===== config.mk =====
export PLATFORM = asap7
export DESIGN_NAME = serial_subtractor
export DESIGN_NICKNAME = d
export VERILOG_FILES = /design/src/rtl/serial_sub_pkg.sv /design/src/rtl/full_subtractor.sv /design/src/rtl/serial_subtractor.sv
export SDC_FILE = /design/constraint.sdc
export NUM_CORES = 1
export LEC_CHECK = 0
export BUFFER_PORTS_ARGS = -buffer_cell BUFx2_ASAP7_75t_R
export CORE_MARGIN = 2
export CORE_UTILIZATION = 49
export CORNER = TC
export CTS_CLUSTER_DIAMETER = 8
export CTS_CLUSTER_SIZE = 40
export DETAILED_ROUTE_END_ITERATION = 8
export PLACE_DENSITY = 0.75
export SYNTH_ARGS = -nofsm -noshare
export SYNTH_HDL_FRONTEND = slang
export SYNTH_HIERARCHICAL = 1
export SYNTH_MINIMUM_KEEP_SIZE = 0
export SYNTH_SLANG_ARGS = --single-unit

===== constraint.sdc =====
# times in ps, capacitances in fF
create_clock -name clk -period 220 [get_ports clk]
set_clock_uncertainty 5 [all_clocks]
set_input_delay 44 -clock clk [delete_from_list [all_inputs] [get_ports clk]]
set_output_delay 44 -clock clk [all_outputs]
set_load 1 [all_outputs]

===== src/rtl/serial_sub_pkg.sv =====
// -----------------------------------------------------------------------------
// serial_sub_pkg
// Shared types and constants for the bit-serial subtractor.
//   sub_state_t : control FSM encoding (IDLE, SHIFT, DONE)
//   MAX_WIDTH   : largest supported operand width
//   cnt_width() : bit counter width for a given operand width (minimum 1)
// -----------------------------------------------------------------------------
package serial_sub_pkg;

  typedef enum logic [1:0] {
    IDLE  = 2'd0,
    SHIFT = 2'd1,
    DONE  = 2'd2
  } sub_state_t;

  localparam int MAX_WIDTH = 32;

  // $clog2(1) is 0, which would give a zero-width counter; clamp to 1.
  function automatic int cnt_width(input int width);
    return (width > 1) ? $clog2(width) : 1;
  endfunction

endpackage


===== src/rtl/full_subtractor.sv =====
// -----------------------------------------------------------------------------
// full_subtractor
// One-bit combinational full subtractor: D = A - B - Bin.
// Ports:
//   A    : minuend bit
//   B    : subtrahend bit
//   Bin  : borrow in
//   D    : difference bit
//   Bout : borrow out (set when A < B + Bin)
// -----------------------------------------------------------------------------
module full_subtractor (
  input  logic A,
  input  logic B,
  input  logic Bin,
  output logic D,
  output logic Bout
);

  logic a_xor_b;

  assign a_xor_b = A ^ B;
  assign D       = a_xor_b ^ Bin;
  // Borrow when B alone exceeds A, or when A == B and a borrow arrives.
  assign Bout    = (~A & B) | (~a_xor_b & Bin);

endmodule


===== src/rtl/serial_subtractor.sv =====
// -----------------------------------------------------------------------------
// serial_subtractor
// Bit-serial unsigned subtractor: Diff = (A - B - Bin) mod 2^WIDTH, LSB first,
// one bit per clock, using a single borrow flop.
// Ports:
//   clk   : clock, all state changes on the rising edge
//   rst_n : synchronous active-low reset
//   start : request; accepted only in IDLE or DONE
//   A, B  : operands, captured on an accepted start
//   Bin   : borrow in, captured on an accepted start
//   busy  : high while bits are being processed
//   done  : one-cycle pulse when Diff/Bout are updated
//   Diff  : registered result, held until the next result
//   Bout  : registered borrow out, 1 iff A < B + Bin
// Timing: start sampled at E0, bits at E1..E_WIDTH, done in the cycle after
// E_WIDTH. A start seen in the DONE cycle launches the next operation without
// an idle bubble, so throughput is one result per WIDTH+1 cycles.
// -----------------------------------------------------------------------------
module serial_subtractor
  import serial_sub_pkg::*;
#(
  parameter int WIDTH = 4
) (
  input  logic             clk,
  input  logic             rst_n,
  input  logic             start,
  input  logic [WIDTH-1:0] A,
  input  logic [WIDTH-1:0] B,
  input  logic             Bin,
  output logic             busy,
  output logic             done,
  output logic [WIDTH-1:0] Diff,
  output logic             Bout
);

  localparam int               CNT_W    = cnt_width(WIDTH);
  localparam logic [CNT_W-1:0] CNT_LAST = CNT_W'(WIDTH - 1);

  if (WIDTH < 1 || WIDTH > MAX_WIDTH) begin : g_width_check
    $error("serial_subtractor: WIDTH must be in 1..%0d", MAX_WIDTH);
  end

  sub_state_t       state_q, state_d;
  logic [WIDTH-1:0] a_q, a_d;
  logic [WIDTH-1:0] b_q, b_d;
  logic [WIDTH-1:0] res_q, res_d;
  logic [WIDTH-1:0] diff_q, diff_d;
  logic [CNT_W-1:0] cnt_q, cnt_d;
  logic             br_q, br_d;
  logic             bout_q, bout_d;
  logic             busy_q, busy_d;
  logic             done_q, done_d;

  logic             fs_d;
  logic             fs_bout;
  logic [WIDTH-1:0] res_shift;
  logic             accept;

  // Per-bit arithmetic on the current LSBs and the running borrow.
  full_subtractor u_fs (
    .A    (a_q[0]),
    .B    (b_q[0]),
    .Bin  (br_q),
    .D    (fs_d),
    .Bout (fs_bout)
  );

  assign accept = start && (state_q != SHIFT);

  always_comb begin
    // NOTE: every signal assigned here gets a default first, so no path
    // leaves a value unassigned and no latch is inferred.
    state_d = state_q;
    a_d     = a_q;
    b_d     = b_q;
    br_d    = br_q;
    cnt_d   = cnt_q;
    res_d   = res_q;
    diff_d  = diff_q;
    bout_d  = bout_q;

    // New bit enters at the MSB; written as shift-then-set so WIDTH=1 works.
    res_shift            = res_q >> 1;
    res_shift[WIDTH-1]   = fs_d;

    unique case (state_q)
      IDLE, DONE: begin
        if (accept) begin
          a_d     = A;
          b_d     = B;
          br_d    = Bin;
          cnt_d   = '0;
          state_d = SHIFT;
        end else begin
          state_d = IDLE;
        end
      end

      SHIFT: begin
        a_d   = a_q >> 1;
        b_d   = b_q >> 1;
        br_d  = fs_bout;
        res_d = res_shift;
        if (cnt_q == CNT_LAST) begin
          // Last bit: publish the full result including this bit.
          state_d = DONE;
          diff_d  = res_shift;
          bout_d  = fs_bout;
        end else begin
          cnt_d = cnt_q + CNT_W'(1);
        end
      end

      default: state_d = IDLE;
    endcase

    // Status flags are registered from the next state so they line up with it.
    busy_d = (state_d == SHIFT);
    done_d = (state_d == DONE);
  end

  always_ff @(posedge clk) begin
    // NOTE: sequential state uses non-blocking assignments so every flop
    // samples the pre-edge values regardless of statement order.
    if (!rst_n) begin
      // NOTE: all datapath registers are reset, not just control, so that an
      // aborted operation leaves no stale operand or partial result behind.
      state_q <= IDLE;
      a_q     <= '0;
      b_q     <= '0;
      res_q   <= '0;
      diff_q  <= '0;
      cnt_q   <= '0;
      br_q    <= 1'b0;
      bout_q  <= 1'b0;
      busy_q  <= 1'b0;
      done_q  <= 1'b0;
    end else begin
      state_q <= state_d;
      a_q     <= a_d;
      b_q     <= b_d;
      res_q   <= res_d;
      diff_q  <= diff_d;
      cnt_q   <= cnt_d;
      br_q    <= br_d;
      bout_q  <= bout_d;
      busy_q  <= busy_d;
      done_q  <= done_d;
    end
  end

  assign busy = busy_q;
  assign done = done_q;
  assign Diff = diff_q;
  assign Bout = bout_q;

endmodule


===== asap7_excerpts/config.mk =====
# Some lines of asap7/config.mk
# The design's config.mk overrides what is set with ?=.
export DONT_USE_CELLS          = *x1p*_ASAP7* *xp*_ASAP7*
export DONT_USE_CELLS          += SDF* ICG*
export PLACE_DENSITY ?= 0.60
export MIN_ROUTING_LAYER       ?= M2
export MIN_CLK_ROUTING_LAYER   ?= M4
export MAX_ROUTING_LAYER       ?= M7

===== asap7_excerpts/tech.lef =====
# Some lines of asap7/lef/asap7_tech_1x_201209.lef
LAYER M1
  TYPE ROUTING ;
  DIRECTION VERTICAL ;
  PITCH 0.036 ;
  WIDTH 0.018 ;
END M1
LAYER M2
  TYPE ROUTING ;
  DIRECTION HORIZONTAL ;
  WIDTH 0.018 ;
  PITCH 0.045 0.036 ;
END M2
LAYER M3
  TYPE ROUTING ;
  DIRECTION VERTICAL ;
  PITCH 0.036 ;
  WIDTH 0.018 ;
END M3
LAYER M4
  TYPE ROUTING ;
  DIRECTION HORIZONTAL ;
  PITCH 0.048 ;
  WIDTH 0.024 ;
END M4
LAYER M5
  TYPE ROUTING ;
  DIRECTION VERTICAL ;
  PITCH 0.048 ;
  WIDTH 0.024 ;
END M5
LAYER M6
  TYPE ROUTING ;
  DIRECTION HORIZONTAL ;
  PITCH 0.064 ;
  WIDTH 0.032 ;
END M6
LAYER M7
  TYPE ROUTING ;
  DIRECTION VERTICAL ;
  PITCH 0.064 ;
  WIDTH 0.032 ;
  TYPE ROUTING ;
  DIRECTION VERTICAL ;
END M7
# Some lines of asap7/lef/asap7sc7p5t_28_R_1x_220121a.lef
SITE asap7sc7p5t
  CLASS CORE ;
  SIZE 0.054 BY 0.270 ;
END asap7sc7p5t

===== asap7_excerpts/setRC.tcl =====
# Some lines of asap7/setRC.tcl
# Resistance in kohm and capacitance in fF, per um of wire. Final timing uses extracted values instead.
set_layer_rc -layer M2 -resistance 4.62311E-02 -capacitance 1.84542E-01
set_layer_rc -layer M3 -resistance 3.63251E-02 -capacitance 1.53955E-01
set_layer_rc -layer M4 -resistance 2.03083E-02 -capacitance 1.89434E-01
set_layer_rc -layer M5 -resistance 1.93005E-02 -capacitance 1.71593E-01
set_layer_rc -layer M6 -resistance 1.18619E-02 -capacitance 1.76146E-01
set_layer_rc -layer M7 -resistance 1.25311E-02 -capacitance 1.47030E-01
set_wire_rc -signal -resistance 3.23151E-02 -capacitance 1.73323E-01
set_wire_rc -clock -resistance 5.13971E-02 -capacitance 1.44549E-01

===== asap7_excerpts/cells.lib =====
/* Parts of the Liberty data used for synthesis and timing (excerpt, values as in the source). It
   holds, for a selection of cell families, the type with the most instances after synthesis (run
   1). It also covers part of the worst setup path after synthesis (run 1). Delay tables are given
   for some arcs of that path, cut to the rows and columns near its slews and loads. Of an arc's
   conditions, only those that set its delay on the path are kept. All files have the units and
   conditions of the first. Other cells, attributes and tables are omitted. */
/* asap7/lib/NLDM/asap7sc7p5t_AO_RVT_TT_nldm_211120.lib.gz */
library (asap7sc7p5t_AO_RVT_TT_nldm_211120) {
  delay_model : table_lookup;
  capacitive_load_unit (1,ff);
  leakage_power_unit : "1pW";
  time_unit : "1ps";
  voltage_unit : "1V";
  input_threshold_pct_fall : 50;
  input_threshold_pct_rise : 50;
  nom_temperature : 25;
  nom_voltage : 0.7;
  output_threshold_pct_fall : 50;
  output_threshold_pct_rise : 50;
  slew_lower_threshold_pct_fall : 10;
  slew_lower_threshold_pct_rise : 10;
  slew_upper_threshold_pct_fall : 90;
  slew_upper_threshold_pct_rise : 90;
  operating_conditions (PVT_0P7V_25C) {
    process : 1;
    temperature : 25;
    voltage : 0.7;
  }
  cell (AO32x1_ASAP7_75t_R) {
    area : 0.11664;
    leakage_power () {
      value : 118.948;
    }
    pin (Y) {
      direction : output;
      function : "(A1 * A2 * A3) + (B1 * B2)";
    }
    pin (A1) {
      direction : input;
      capacitance : 0.502399;
    }
    pin (A2) {
      direction : input;
      capacitance : 0.416872;
    }
    pin (A3) {
      direction : input;
      capacitance : 0.465327;
    }
    pin (B1) {
      direction : input;
      capacitance : 0.443051;
    }
    pin (B2) {
      direction : input;
      capacitance : 0.401133;
    }
  }
}
/* asap7/lib/NLDM/asap7sc7p5t_INVBUF_RVT_TT_nldm_220122.lib.gz */
library (asap7sc7p5t_INVBUF_RVT_TT_nldm_211120) {
  lu_table_template (delay_template_7x7_x1) {
    variable_1 : input_net_transition;
    variable_2 : total_output_net_capacitance;
  }
  cell (BUFx2_ASAP7_75t_R) {
    area : 0.0729;
    leakage_power () {
      value : 136.426;
    }
    pin (Y) {
      direction : output;
      function : "A";
    }
    pin (A) {
      direction : input;
      capacitance : 0.534279;
    }
  }
  cell (INVx1_ASAP7_75t_R) {
    area : 0.04374;
    leakage_power () {
      value : 51.1588;
    }
    pin (Y) {
      direction : output;
      function : "!A";
      timing () {
        related_pin : "A";
        timing_sense : negative_unate;
        timing_type : combinational;
        cell_rise (delay_template_7x7_x1) {
          index_1 ("5, 10, 20, 40");
          index_2 ("0.72, 1.44, 2.88");
          values ( \
            "6.90715, 9.84125, 15.5755", \
            "8.69936, 11.6159, 17.3129", \
            "11.5932, 15.2686, 21.1646", \
            "15.6899, 20.6986, 28.2361" \
          );
        }
      }
    }
    pin (A) {
      direction : input;
      capacitance : 0.619928;
    }
  }
}
/* asap7/lib/NLDM/asap7sc7p5t_OA_RVT_TT_nldm_211120.lib.gz */
library (asap7sc7p5t_OA_RVT_TT_nldm_211120) {
  lu_table_template (delay_template_7x7_x1) {
    variable_1 : input_net_transition;
    variable_2 : total_output_net_capacitance;
  }
  cell (OA211x2_ASAP7_75t_R) {
    area : 0.11664;
    leakage_power () {
      value : 158.446;
    }
    pin (Y) {
      direction : output;
      function : "(A1 * B * C) + (A2 * B * C)";
      timing () {
        related_pin : "B";
        timing_sense : positive_unate;
        timing_type : combinational;
        when : "(A1 * A2 * C)";
        cell_fall (delay_template_7x7_x1) {
          index_1 ("10, 20");
          index_2 ("1.44, 2.88");
          values ( \
            "36.8354, 40.8781", \
            "40.1358, 44.159" \
          );
        }
      }
    }
    pin (A1) {
      direction : input;
      capacitance : 0.488092;
    }
    pin (A2) {
      direction : input;
      capacitance : 0.516908;
    }
    pin (B) {
      direction : input;
      capacitance : 0.393812;
    }
    pin (C) {
      direction : input;
      capacitance : 0.404454;
    }
  }
}
/* asap7/lib/NLDM/asap7sc7p5t_SEQ_RVT_TT_nldm_220123.lib */
library (asap7sc7p5t_SEQ_RVT_TT_nldm_220123) {
  lu_table_template (delay_template_7x7) {
    variable_1 : input_net_transition;
    variable_2 : total_output_net_capacitance;
  }
  cell (DFFHQNx1_ASAP7_75t_R) {
    area : 0.2916;
    leakage_power () {
      value : 229.737;
    }
    pin (QN) {
      direction : output;
      function : "IQN";
      timing () {
        related_pin : "CLK";
        timing_sense : non_unate;
        timing_type : rising_edge;
        cell_fall (delay_template_7x7) {
          index_1 ("5, 10, 20");
          index_2 ("0.72, 1.44");
          values ( \
            "45.3965, 50.6291", \
            "47.1353, 52.3665", \
            "50.4067, 55.6394" \
          );
        }
      }
    }
    pin (CLK) {
      direction : input;
      capacitance : 0.474736;
    }
    pin (D) {
      direction : input;
      capacitance : 0.558822;
    }
    ff (IQN,IQNN) {
      clocked_on : "CLK";
      next_state : "!D";
    }
  }
}
/* asap7/lib/NLDM/asap7sc7p5t_SIMPLE_RVT_TT_nldm_211120.lib.gz */
library (asap7sc7p5t_SIMPLE_RVT_TT_nldm_211120) {
  lu_table_template (delay_template_7x7_x1) {
    variable_1 : input_net_transition;
    variable_2 : total_output_net_capacitance;
  }
  cell (FAx1_ASAP7_75t_R) {
    area : 0.20412;
    pin (CON) {
      direction : output;
      function : "(!A * !B) + (!A * !CI) + (!B * !CI)";
      timing () {
        related_pin : "A";
        timing_sense : negative_unate;
        timing_type : combinational;
        when : "(B * !CI)";
        cell_rise (delay_template_7x7_x1) {
          index_1 ("5, 10");
          index_2 ("0.72, 1.44, 2.88");
          values ( \
            "19.4293, 25.1288, 36.4655", \
            "21.0477, 26.8016, 38.1244" \
          );
        }
      }
    }
    pin (SN) {
      direction : output;
      function : "(A * B * !CI) + (A * !B * CI) + (!A * B * CI) + (!A * !B * !CI)";
      timing () {
        related_pin : "CON";
        timing_sense : negative_unate;
        timing_type : combinational_fall;
        when : "(A * B * !CI)";
        cell_fall (delay_template_7x7_x1) {
          index_1 ("20, 40, 80, 160");
          index_2 ("0.72, 1.44");
          values ( \
            "14.0135, 17.6039", \
            "18.2866, 23.1746", \
            "23.8213, 30.5483", \
            "30.8099, 39.9598" \
          );
        }
      }
    }
    pin (A) {
      direction : input;
      capacitance : 1.82696;
    }
    pin (B) {
      direction : input;
      capacitance : 1.99671;
    }
    pin (CI) {
      direction : input;
      capacitance : 1.49446;
    }
  }
  cell (OR5x1_ASAP7_75t_R) {
    area : 0.11664;
    pin (Y) {
      direction : output;
      function : "(A) + (B) + (C) + (D) + (E)";
      timing () {
        related_pin : "C";
        timing_sense : positive_unate;
        timing_type : combinational;
        cell_fall (delay_template_7x7_x1) {
          index_1 ("20, 40, 80");
          index_2 ("0.72, 1.44, 2.88");
          values ( \
            "46.1618, 50.6988, 57.9767", \
            "50.0224, 54.5835, 61.8386", \
            "56.4011, 61.1034, 68.5777" \
          );
        }
      }
    }
    pin (A) {
      direction : input;
      capacitance : 0.516661;
    }
    pin (B) {
      direction : input;
      capacitance : 0.469667;
    }
    pin (C) {
      direction : input;
      capacitance : 0.468006;
    }
    pin (D) {
      direction : input;
      capacitance : 0.468636;
    }
    pin (E) {
      direction : input;
      capacitance : 0.505944;
    }
  }
}

## Use of the excerpt's cells after synthesis (run 1)

Instances and area:

| library cell | count | area of all instances (um2) |
|---|---|---|
| DFFHQNx1 | 21 | 6.124 |
| INVx1 | 20 | 0.875 |
| OA211x2 | 18 | 2.100 |
| AO32x1 | 8 | 0.933 |
| BUFx2 | 6 | 0.437 |
| OR5x1 | 5 | 0.583 |
| FAx1 | 1 | 0.204 |
| other types (14) | 30 | 2.858 |
| all cells | 109 | 14.113 |

## Slew, load and delay along the worst setup path after synthesis (run 1)

Ideal clock, no wire load.

- Path type: register to register
- Clock arrival at the launching flip-flop: 0.0 ps

Arcs:

| library cell | arc | transitions | input slew (ps) | fanout | load (fF) | cell delay (ps) | output arrival (ps) |
|---|---|---|---|---|---|---|---|
| DFFHQNx1 | CLK to QN | rise to fall | 0.0 | 1 | 0.62 | 42.9 | 42.9 |
| INVx1 | A to Y | fall to rise | 17.9 | 2 | 2.16 | 17.4 | 60.3 |
| INVx3 | A to Y | rise to fall | 23.0 | 1 | 1.83 | 9.5 | 69.9 |
| FAx1 | A to CON | fall to rise | 9.9 | 1 | 1.77 | 29.3 | 99.2 |
| FAx1 | CON to SN | rise to fall | 50.7 | 2 | 1.02 | 22.0 | 121.2 |
| OR5x1 | C to Y | fall to fall | 31.1 | 1 | 0.39 | 46.2 | 167.4 |
| OA211x2 | B to Y | fall to fall | 13.7 | 1 | 0.56 | 35.6 | 203.0 |

- Arrival time: 203.0 ps
- Required time: 208.2 ps
- Path slack: 5.2 ps

==> results of run 1 <==
[state kept, by name, indices dropped and copies added (netlist names)]
register,cells
res_q,3
cnt_q,2
br_q,1
Bout,1
Diff,4
state_q,1
done,1
a_q,4
b_q,4
[timing repair]
action	4_1_cts	5_1_grt
endpoints found under the hold margin	0	0
setup endpoints to repair	3	14
gates cloned	0	1
resized for setup	7	1
setup buffers	3	5
pin swaps	2	0
[critical path, delay by kind of cell (launching register included)]
kind	cells	cell delay, ps
buffers and inverters	2	22
AO/OA/AOI/OAI	1	36
adder cells (fa/ha/maj)	1	55
flip-flops	1	60
AND/OR/NAND/NOR	1	49
[power by group through the flow]
stage	sequential, mW	clock (mW)	combinational [mW]
after floorplan	0.128	0	0.0305
after global placement	0.127	0	0.0380
after detailed placement	0.127	0	0.0385
after CTS	0.122	0.0970	0.0417
after global routing	0.122	0.101	0.0443
final	0.122	0.0970	0.0424
[through the flow]
step	power [mW]	hold slack, ps	std cells	worst slack [ps]	util
4_1_cts	0.2606	19.66	170	-8.948	0.6450
3_5_place_dp	0.1653	70.70	163	-1.200	0.6026
2_1_floorplan	0.1581	61.75	109	5.247	-
3_3_place_gp	0.1648	70.06	163	2.218	0.6026
6_report	0.2611	20.34	175	-7.631	0.6579
5_1_grt	0.2675	16.96	175	-15.84	0.6579
[cells by family (layout without fill, tap and decap cells)]
logic type      Yosys count  after routing  synth area share
compound gates           36             36            0.2862
fa+ha+maj                 1              1           0.01446
buf+inv                  32             60            0.1322
flops                    21             21            0.4339
simple gates             19             19            0.1333
[cells in the mapped netlist, drive strengths merged]
| cell type | n |
|---|---|
| INV | 23 |
| OR4 | 2 |
| OR5 | 5 |
| OA21 | 9 |
| FA | 1 |
| AND3 | 2 |
| OR3 | 3 |
| AO21 | 1 |
| OA211 | 18 |
| BUF | 9 |
| AO32 | 8 |
| DFFHQN | 21 |
| NAND2 | 1 |
| AND4 | 2 |
| AND2 | 4 |
[worst max-delay path by stage]
stage | startpoint | endpoint | slack (ps) | cells after the start
floorplan | a_q[0] | Diff[3] | 5 | 5
global placement | a_q[0] | Diff[3] | 2 | 5
detailed placement | a_q[0] | Diff[3] | -1 | 5
CTS | a_q[0] | Diff[3] | -9 | 5
global route | a_q[0] | Diff[3] | -16 | 5
finish | a_q[0] | Diff[3] | -8 | 5
[layout make-up]
type / count / area [um2]
clock buffers: 4 / 0.6561
fillers: 148 / 9.287
inverters: 23 / 1.123
multi-input cells: 56 / 6.124
repair buffers: 32 / 2.683
flip-flops and latches: 21 / 6.124
well taps: 38 / 1.108
repair inverters: 1 / 0.04374
[layer usage]
metal / share of wire / routed length, um / GRT usage / vias up
M2: 0.35 / 106 / 0.08619 / 608
M7: 0 / 0 / 0 / -
M3: 0.51 / 151 / 0.07730 / 77
M5: 0.033 / 10 / 0.01217 / 0
M4: 0.10 / 31 / 0.02080 / 13
M6: 0 / 0 / 0 / 0
M1: - / - / - / 446
==> run summary, run 1 <==
The run finished, with violations left. The final reports fail on setup timing. Leaving out fill and tap cells, the most frequent cell in the layout is DFFHQNx1_ASAP7_75t_R.

Setup repair after global routing could not meet its margin everywhere. The power per standard cell area is 14620 nW/um2. For this run, design rule violations remaining after detail routing come to 0. The number of buffers created by CTS came out at 3. The number of nets in the synthesized netlist is 122. After detailed routing, the average wire length per cell comes to 1.709 um. The violation count after the first detailed-route iteration was 52; the average vias per placed instance was 6.537. The analysis attributes to cell leakage a power of 17.37 nW. The number of global-route vias before repair was 1026.

The data required time of the critical path was 264 ps; the final number of setup-violating endpoints was 1. Clock-pin slew reported for the worst setup and hold paths after clock tree synthesis: 39 ps. The first global-routing pass estimated 467 um of wire.

The detail route stage leaves a number of antenna-violating nets equal to 0. For the placed wire-length estimate, the log shows 194.4 um. For the switching power of the nets, the log shows 0.06004 mW. Slowest cell on the critical path: DFFHQNx1_ASAP7_75t_R. At the pin with the least slew margin, the transition time is 67.63 ps. Subtracting the final worst setup slack from the clock period gives 227.6 ps. For this design, the CTS-stage hold fixing added 0 buffers. The first detailed-routing pass took 3 iterations. After synthesis, the cell types taking the most area are DFFHQNx1_ASAP7_75t_R 43%, OA211x2_ASAP7_75t_R 15%, AO32x1_ASAP7_75t_R 6.6%. The biggest cell delay along the critical path is 60 ps, and the final wirelength is 299 um. During synthesis, Yosys emitted a total of 33 warnings.

Data arrives at the worst endpoint at 272 ps. The repair_antennas step left the layout with diodes totalling 0. The run gives 16.36 um2 as the placed instance area. TritonCTS built the clock tree. The library cells used most frequently in the layout, excluding fill and tap cells, are 21 x DFFHQNx1_ASAP7_75t_R, 19 x INVx1_ASAP7_75t_R, 19 x BUFx2_ASAP7_75t_R. Cell internal power was estimated by the tool at 0.2010 mW. The path class of the tightest hold or removal check is in -> reg. The floorplan has 19 rows.

The tools report the launching point of the worst reg2reg path as a_q[0]. The run gives 0 as the final hold violation count. The startpoint identified for the worst hold timing path is A[3].

Setup total negative slack on the finished layout was measured at -7.631 ps. For the max-slew violation count, the log shows 0. The share of synthesized area occupied by flip-flops and latches is 0.4339, and the remaining global-route overflow is 0.

Vertical die dimension: 9.366 um. The run gives 151 as the number of nets in the final layout. The critical path is of the reg -> reg type. Synthesis handed over a netlist of 109 instances.

The initial cell density of the core is 0.5199. For the total I/O pin count, the log shows 19. Walking the worst path, the cells encountered are INVx2, INVx3, FAx1, OR5x1, OA211x2. Proportion of netlist area held by the largest area contributor: 0.4339. Clock latency on the worst-skew pair, taken at its later pin, is 49 ps. Along the worst path, the maximum fanout reaches 2. The core region is 27.15 um2. Entering global routing, the biggest net connects 22 pins.

The tools report the clock net sink count as 21. Count of maximum capacitance violations: 0. Detailed routing inserted a total of 1144 vias. The final instance area was 17.86 um2; the maximum resistive drop on vdd was 0.01115 V. The sequential share of power came out at 0.466.

The peak clock frequency supported by timing was 4393 MHz; the synthesized area per cell was 0.1295 um2. Area growth from synthesis to final layout: 26.55%. The worst-case headroom to the max-slew limit was 0.7887; the number of levels in the clock H-tree was 1. In this run the clock root is driven by a BUFx2_ASAP7_75t_R. The setup check on the worst reg-to-reg path leaves a slack of -8 ps. The share of the cycle needed by the critical path after routing is 1.035.

Cell type with the largest total area after synthesis: DFFHQNx1_ASAP7_75t_R. Depth of the worst register-to-register path: 5. For the combinational fraction of design power, the log shows 0.162. The capturing point of the worst reg2reg path is Diff[3]. The worst setup path is launched from a register. The tools report the type of destination of the critical path as a register. The number of distinct library cell variants in the gate-level netlist after synthesis was 21; the final estimated routing congestion in global placement was 0.4866. The post-synthesis sequential element count was 21. The maximum count of clock buffers along a single path was 2; the count of buffers inserted at the top-level ports was 18. The fraction of power spent switching nets was 0.2300; the overall die area was 87.72 um2.

The horizontal die dimension came out at 9.366 um. The logs give 0.372 for the clock share of power and -7.631 ps for the final critical-path setup slack. The share of layout cells above drive strength 1 came out at 0.5328. The path with the worst hold slack has its endpoint at a_q[3].

The logs give 14.11 um2 for the summed instance area of the synthesized netlist and 0.04033 for the global-route total usage across every layer. The worst hold path was traced through 3 stages.
Note: power is estimated with default switching activity, not from simulation.
==> inputs of run 2 (changes only) <==
--- a/config.mk
+++ b/config.mk
@@ -13,6 +13,7 @@
 export CTS_CLUSTER_SIZE = 40
 export DETAILED_ROUTE_END_ITERATION = 8
 export PLACE_DENSITY = 0.75
+export SKIP_LAST_GASP = 1
 export SYNTH_ARGS = -nofsm -noshare
 export SYNTH_HDL_FRONTEND = slang
 export SYNTH_HIERARCHICAL = 1
==> run summary, run 2 (synthesis results as in run 1) <==
The run finished, with violations left. The final reports fail on setup timing. During placement, the flow inserted port buffers numbering 18.

The end of the worst hold path was a_q[3]. The run gives 0 as the final hold violation count. The run gives 87.72 um2 as the overall die area. The first routing iteration left 40 violations. The tools report the maximum number of pins on one net before global-route repair as 22.

The biggest cell delay along the critical path came out at 60 ps. The count of fill cells added during filler insertion was 148. The average vias per placed instance is 6.288. STA classifies the critical path startpoint as a register. For the worst flop-to-flop path, the logic depth is 5. The tools report the number of levels in the clock H-tree as 1. The share of layout cells above drive strength 1 came out at 0.5396. The global-route total usage across every layer is 0.04033. The critical path goes through INVx2, INVx3, FAx1, OR5x1, OA211x2. The run gives 0.01114 V as the maximum resistive drop on vdd. The total area inside the core boundary comes to 27.15 um2.

The detail route stage leaves a number of antenna-violating nets equal to 0. In this run the critical register-to-register path is launched from a_q[0]. In this run the core area contains 19 standard-cell rows. The tools report the max-slew violation count as 0. The run gives 17.90 nW as the static power due to leakage. The tree is rooted in a BUFx2_ASAP7_75t_R.

The final critical-path setup slack was -7.143 ps; the horizontal die dimension was 9.366 um. The minimum clock period after layout works out to 227.1 ps. The logs give 21 for the clock net sink count and 2 for the number of iterations in the first detailed-routing pass.

For this run, the post-layout net count is 153. The worst setup path is captured at a register. The instance count along the most critical hold path works out to 3.

For this run, design rule violations remaining after detail routing come to 0. The insertion delay of the later-clocked pin in the worst-skew pair was 49 ps; the critical-path maximum fanout was 2. The overall power is 0.2612 mW. For the worst setup path, the data arrival time is 271 ps. The routed layout has 1113 vias. The total overflow left after global routing is 0. Data on the critical path is required at its endpoint by 264 ps.

The final number of setup-violating endpoints is 1. For the final wirelength, the log shows 302 um. The slowest cell on the critical path is DFFHQNx1_ASAP7_75t_R. The run gives 1021 as the number of global-route vias before repair. The setup slack after placement was -1.200 ps.

The min-delay analysis places its worst path in the category in -> reg. For this run, the top clock speed supported by timing is 4403 MHz. In the layout the commonest cells are 21 x DFFHQNx1_ASAP7_75t_R, 20 x BUFx2_ASAP7_75t_R, 19 x INVx1_ASAP7_75t_R.

Routability-driven placement finished with a final weighted congestion of 0.4866. In this run the vertical extent of the chip is 9.366 um. Setup repair after global routing could not meet its margin everywhere.

The startpoint identified for the worst hold timing path is A[3]. TritonCTS built the clock tree. The commonest non-fill, non-tap cell in the layout is DFFHQNx1_ASAP7_75t_R.

In this run, CTS created clock tree buffers numbering 3. The tool flagged a number of max-cap violations equal to 0. From synthesis to final layout, the design area changed by 28.10%. The worst setup slack for register-to-register paths is -7 ps, and the first-pass GRT wire length is 467 um. Kind of critical path: reg -> reg.

For the antenna diode count, the log shows 0. The endpoint identified for the worst register-to-register timing path is Diff[3]. The HPWL after detailed placement is 194.4 um. Worst-case headroom to the max-slew limit: 0.7874.

For this design, the CTS-stage hold fixing added 0 buffers. Initial cell density of the core: 0.5199. The total I/O pin count is 19, and the clock-pin slew reported for the worst setup and hold paths after clock tree synthesis is 40 ps.

The share of the cycle needed by the critical path after routing is 1.032, and the average routed wire per standard cell is 1.706 um. The power per standard cell area is 14450 nW/um2, and the maximum count of clock buffers along a single path is 2. At the pin with the least slew margin, the transition time is 68.04 ps.
[run 2: changes by cell type in the layout (fill, tap and decap cells not counted), sizes merged]
cell,before,now
BUF,36,38
[run 2: worst max-delay path by stage]
stage | start | to | slack, ps | depth (start not counted)
4_1_cts | a_q[0] | Diff[3] | -9 | 5
5_1_grt | a_q[0] | Diff[3] | -15 | 5
3_5_place_dp | a_q[0] | Diff[3] | -1 | 5
2_1_floorplan | a_q[0] | Diff[3] | 5 | 5
3_3_place_gp | a_q[0] | Diff[3] | 2 | 5
6_report | a_q[0] | Diff[3] | -7 | 5
[run 2: area by class of cell]
type                            instances  area, um2  area share
Inverter                               23      1.123     0.06210
Tap cell                               38      1.108     0.06129
Timing Repair Buffer                   34      2.901      0.1605
Timing Repair inverter                  1    0.04374    0.002419
Multi-Input combinational cell         56      6.124      0.3387
Clock buffer                            4     0.6561     0.03629
Sequential cell                        21      6.124      0.3387
[run 2: through the flow]
step,hold WS [ps],instance area (um2),std cells,setup TNS (ps),util
2_1_floorplan,61.75,14.11,109,0,-
3_5_place_dp,70.70,16.36,163,-1.200,0.6026
3_3_place_gp,70.06,16.36,163,0,0.6026
5_1_grt,16.37,18.08,177,-17.70,0.6660
6_report,19.75,18.08,177,-7.143,0.6660
4_1_cts,19.66,17.44,170,-16.62,0.6423
[run 2: per-layer routing]
layer | vias to the layer above | wire length, um | GRT usage
M1 | 450 | - | -
M2 | 581 | 107 | 0.08699
M3 | 66 | 154 | 0.07660
M4 | 16 | 28 | 0.01988
M5 | 0 | 11 | 0.01311
M6 | 0 | 0 | 0
M7 | - | 0 | 0
[run 2: power by group]
group	internal, mW	leakage, nW	total [mW]	switching, mW
clock	0.0591	0.921	0.0971	0.0381
combinational	0.0222	12.3	0.0424	0.0201
sequential	0.120	4.67	0.122	0.00192
total	0.201	17.9	0.261	0.0601
[run 2: repair_timing]
action | in CTS | in global routing
hold endpoints to repair | 0 | 0
setup buffers | 3 | 7
resized for setup | 5 | 1
cloned | 0 | 1
pin swaps | 2 | 0
setup endpoints to repair | 3 | 14
[run 2: critical path: cells and delay by family (launching register included)]
family | cells | cell delay, ps
flip-flops | 1 | 60
adder cells (fa/ha/maj) | 1 | 54
AND/OR/NAND/NOR | 1 | 49
buffers and inverters | 2 | 22
AO/OA/AOI/OAI | 1 | 36
==> inputs of run 3 (changes only) <==
--- a/config.mk
+++ b/config.mk
@@ -5,14 +5,15 @@
 export SDC_FILE = /design/constraint.sdc
 export NUM_CORES = 1
 export LEC_CHECK = 0
-export BUFFER_PORTS_ARGS = -buffer_cell BUFx2_ASAP7_75t_R
+export CORE_ASPECT_RATIO = 0.75
 export CORE_MARGIN = 2
-export CORE_UTILIZATION = 49
+export CORE_UTILIZATION = 65
 export CORNER = TC
 export CTS_CLUSTER_DIAMETER = 8
 export CTS_CLUSTER_SIZE = 40
 export DETAILED_ROUTE_END_ITERATION = 8
-export PLACE_DENSITY = 0.75
+export DONT_BUFFER_PORTS = 1
+export PLACE_DENSITY = 0.84
 export SKIP_LAST_GASP = 1
 export SYNTH_ARGS = -nofsm -noshare
 export SYNTH_HDL_FRONTEND = slang
==> constraint.sdc (replaced) <==
# times in ps, capacitances in fF
create_clock -name clk -period 290 [get_ports clk]
set_clock_uncertainty 5 [all_clocks]
set_input_delay 58 -clock clk [delete_from_list [all_inputs] [get_ports clk]]
set_output_delay 58 -clock clk [all_outputs]
set_load 1 [all_outputs]
==> run summary, run 3 (synthesis results as in run 1) <==
The area of the multi-input gates is 6.124 um2, and the average routed wire per standard cell is 1.882 um. In this run the worst path has a maximum fanout of 17. Share of layout cells above drive strength 1: 0.3981. Global routing finished with a remaining overflow of 0. The final antenna-violating net count is 0.

Setup violations remaining at the end of the flow were counted as 0. The clock-pin slew reported for the worst setup and hold paths after clock tree synthesis works out to 35 ps. Number of standard-cell rows in the floorplan: 14. The global-route total usage across every layer came out at 0.04252.

The run gives 51 ps as the worst setup slack for register-to-register paths. For the final wirelength, the log shows 256 um. The flow ran to the end, and the final reports show no timing, DRC or antenna violations. The depth of the worst register-to-register path came out at 3. Power spread over the standard cell area amounts to 11360 nW/um2. The detailed router put a total of 89 um of wire on M2. The first global-routing pass estimated 423 um of wire. The commonest non-fill, non-tap cell in the layout is DFFHQNx1_ASAP7_75t_R. The worst-case headroom to the max-slew limit was 0.6608.

For the final hold violation count, the log shows 0. The clock passes through at most 2 buffers. The tree is rooted in a BUFx2_ASAP7_75t_R. Max-cap violations in this run came to 0.

The number of antenna diodes in the final layout is 0. Setup repair after global routing left no endpoint under its margin. The number of global-route vias before repair came out at 903. The tools report the count of fill cells added during filler insertion as 95. For hold timing, the worst endpoint is cnt_q[1]. STA classifies the critical path endpoint as an output port.

In this run the critical register-to-register path is launched from done. TritonCTS built the clock tree. The vertical die dimension is 8.035 um. The critical path launch point type is a register. The region available for standard cell placement spans 20.00 um2. The final route contains 1015 vias. The instance count along the most critical hold path was 1. The analysis attributes to cell leakage a power of 12.84 nW. For this block, the initial DRC count from the detailed router was 29. The die covers 75.37 um2. The data required time of the critical path was 227 ps; the final routed DRC violation total was 0. The tools report the peak clock frequency supported by timing as 3657 MHz. The logs give 0.006251 V for the maximum resistive drop on vdd and 46 um for the total M4 wirelength after detailed routing.

The max-slew violation count is 0. The number of setup buffers added after CTS is 0. The share of the cycle needed by the critical path after routing came out at 0.9429. The initial cell density of the core is 0.7055, and the number of iterations in the first detailed-routing pass is 3. Total power for the finished layout comes to 0.1691 mW. The horizontal die dimension is 9.380 um. The kind of critical path was reg -> out.

The endpoint identified for the worst register-to-register timing path is Diff[0]. Compared with the post-synthesis result, the final layout area differs by 5.479%. Subtracting the final worst setup slack from the clock period gives 273.5 ps. 19 I/O pins were placed. In the layout the commonest cells are 21 x DFFHQNx1_ASAP7_75t_R, 20 x INVx1_ASAP7_75t_R, 18 x OA211x2_ASAP7_75t_R. Type of the worst min-delay path: in -> reg. For the number of levels in the clock H-tree, the log shows 1. The wire-length estimate of the detail-placed layout is 179.7 um. The clock reaches the later pin of the worst-skew pair after 49 ps.

The logs give 6.124 um2 for the storage element area and 0 ps for the total negative slack for setup checks. The detailed router used layers up to and including M5. The clock net in this run drives a total of 21 sinks. In this run, CTS created clock tree buffers numbering 3. The run gives 21 as the maximum number of pins on one net before global-route repair. After detailed routing, the number of vias per cell comes to 7.463. The count of buffers inserted at the top-level ports was 0; the post-route core utilization was 0.7442. Summed over all nets, wire length on M3 after detailed routing comes to 105 um. Slew at the pin with the worst max-slew slack: 108.5 ps.

STA puts the critical path data arrival time at 210 ps. In this run the most critical hold path is launched from rst_n. The logs give 0.4926 for the final estimated routing congestion in global placement and 122 for the number of nets in the final layout.
run 3: critical path: stages, from the launching register on:
cell                  delay (ps)
DFFHQNx1_ASAP7_75t_R         103
INVx1_ASAP7_75t_R             25
BUFx3_ASAP7_75t_R             33
run 3: cell type report:
cell class / instances / share of cell area
clock buffers: 4 / 0.02840
inverters: 23 / 0.07248
multi-input cells: 56 / 0.4114
flip-flops and latches: 21 / 0.4114
well taps: 28 / 0.05485
repair buffers: 4 / 0.02155
run 3: timing repair:
action                                 4_1_cts  5_1_grt
endpoints found under the hold margin        6        4
resized for setup                            0        0
setup endpoints to repair                    0        0
hold buffers                                 1        1
run 3: worst max-delay path by stage:
stage | startpoint | end | slack (ps) | cells after the start
after CTS | state_q[0] | busy | 19 | 2
after detailed placement | done | Diff[0] | 57 | 3
after global routing | state_q[0] | busy | 6 | 2
after floorplan | a_q[0] | Diff[3] | 75 | 5
final | state_q[0] | busy | 17 | 2
after global placement | done | Diff[1] | 59 | 3
run 3: routing by layer:
layer | up-vias | global-route usage
M1 | 388 | -
M2 | 518 | 0.09531
M3 | 94 | 0.07100
M4 | 15 | 0.03003
M5 | 0 | 0.01348
M6 | 0 | 0
M7 | - | 0
run 3: metrics by stage:
| stage | cells | instance area, um2 | hold WS [ps] | setup WS [ps] |
|---|---|---|---|---|
| after floorplan | 109 | 14.11 | 68.87 | 75.25 |
| after global placement | 130 | 14.32 | 58.23 | 59.38 |
| after detailed placement | 130 | 14.32 | 58.41 | 56.65 |
| after CTS | 135 | 14.81 | 0.8480 | 18.74 |
| after global routing | 136 | 14.89 | 1.187 | 5.775 |
| final | 136 | 14.89 | 4.413 | 16.55 |
run 3: where the power goes:
group	internal [mW]	leakage, nW	switching [mW]
Combinational	0.0121	7.65	0.0109
Sequential	0.0909	4.67	0.00326
Clock	0.0251	0.512	0.0269
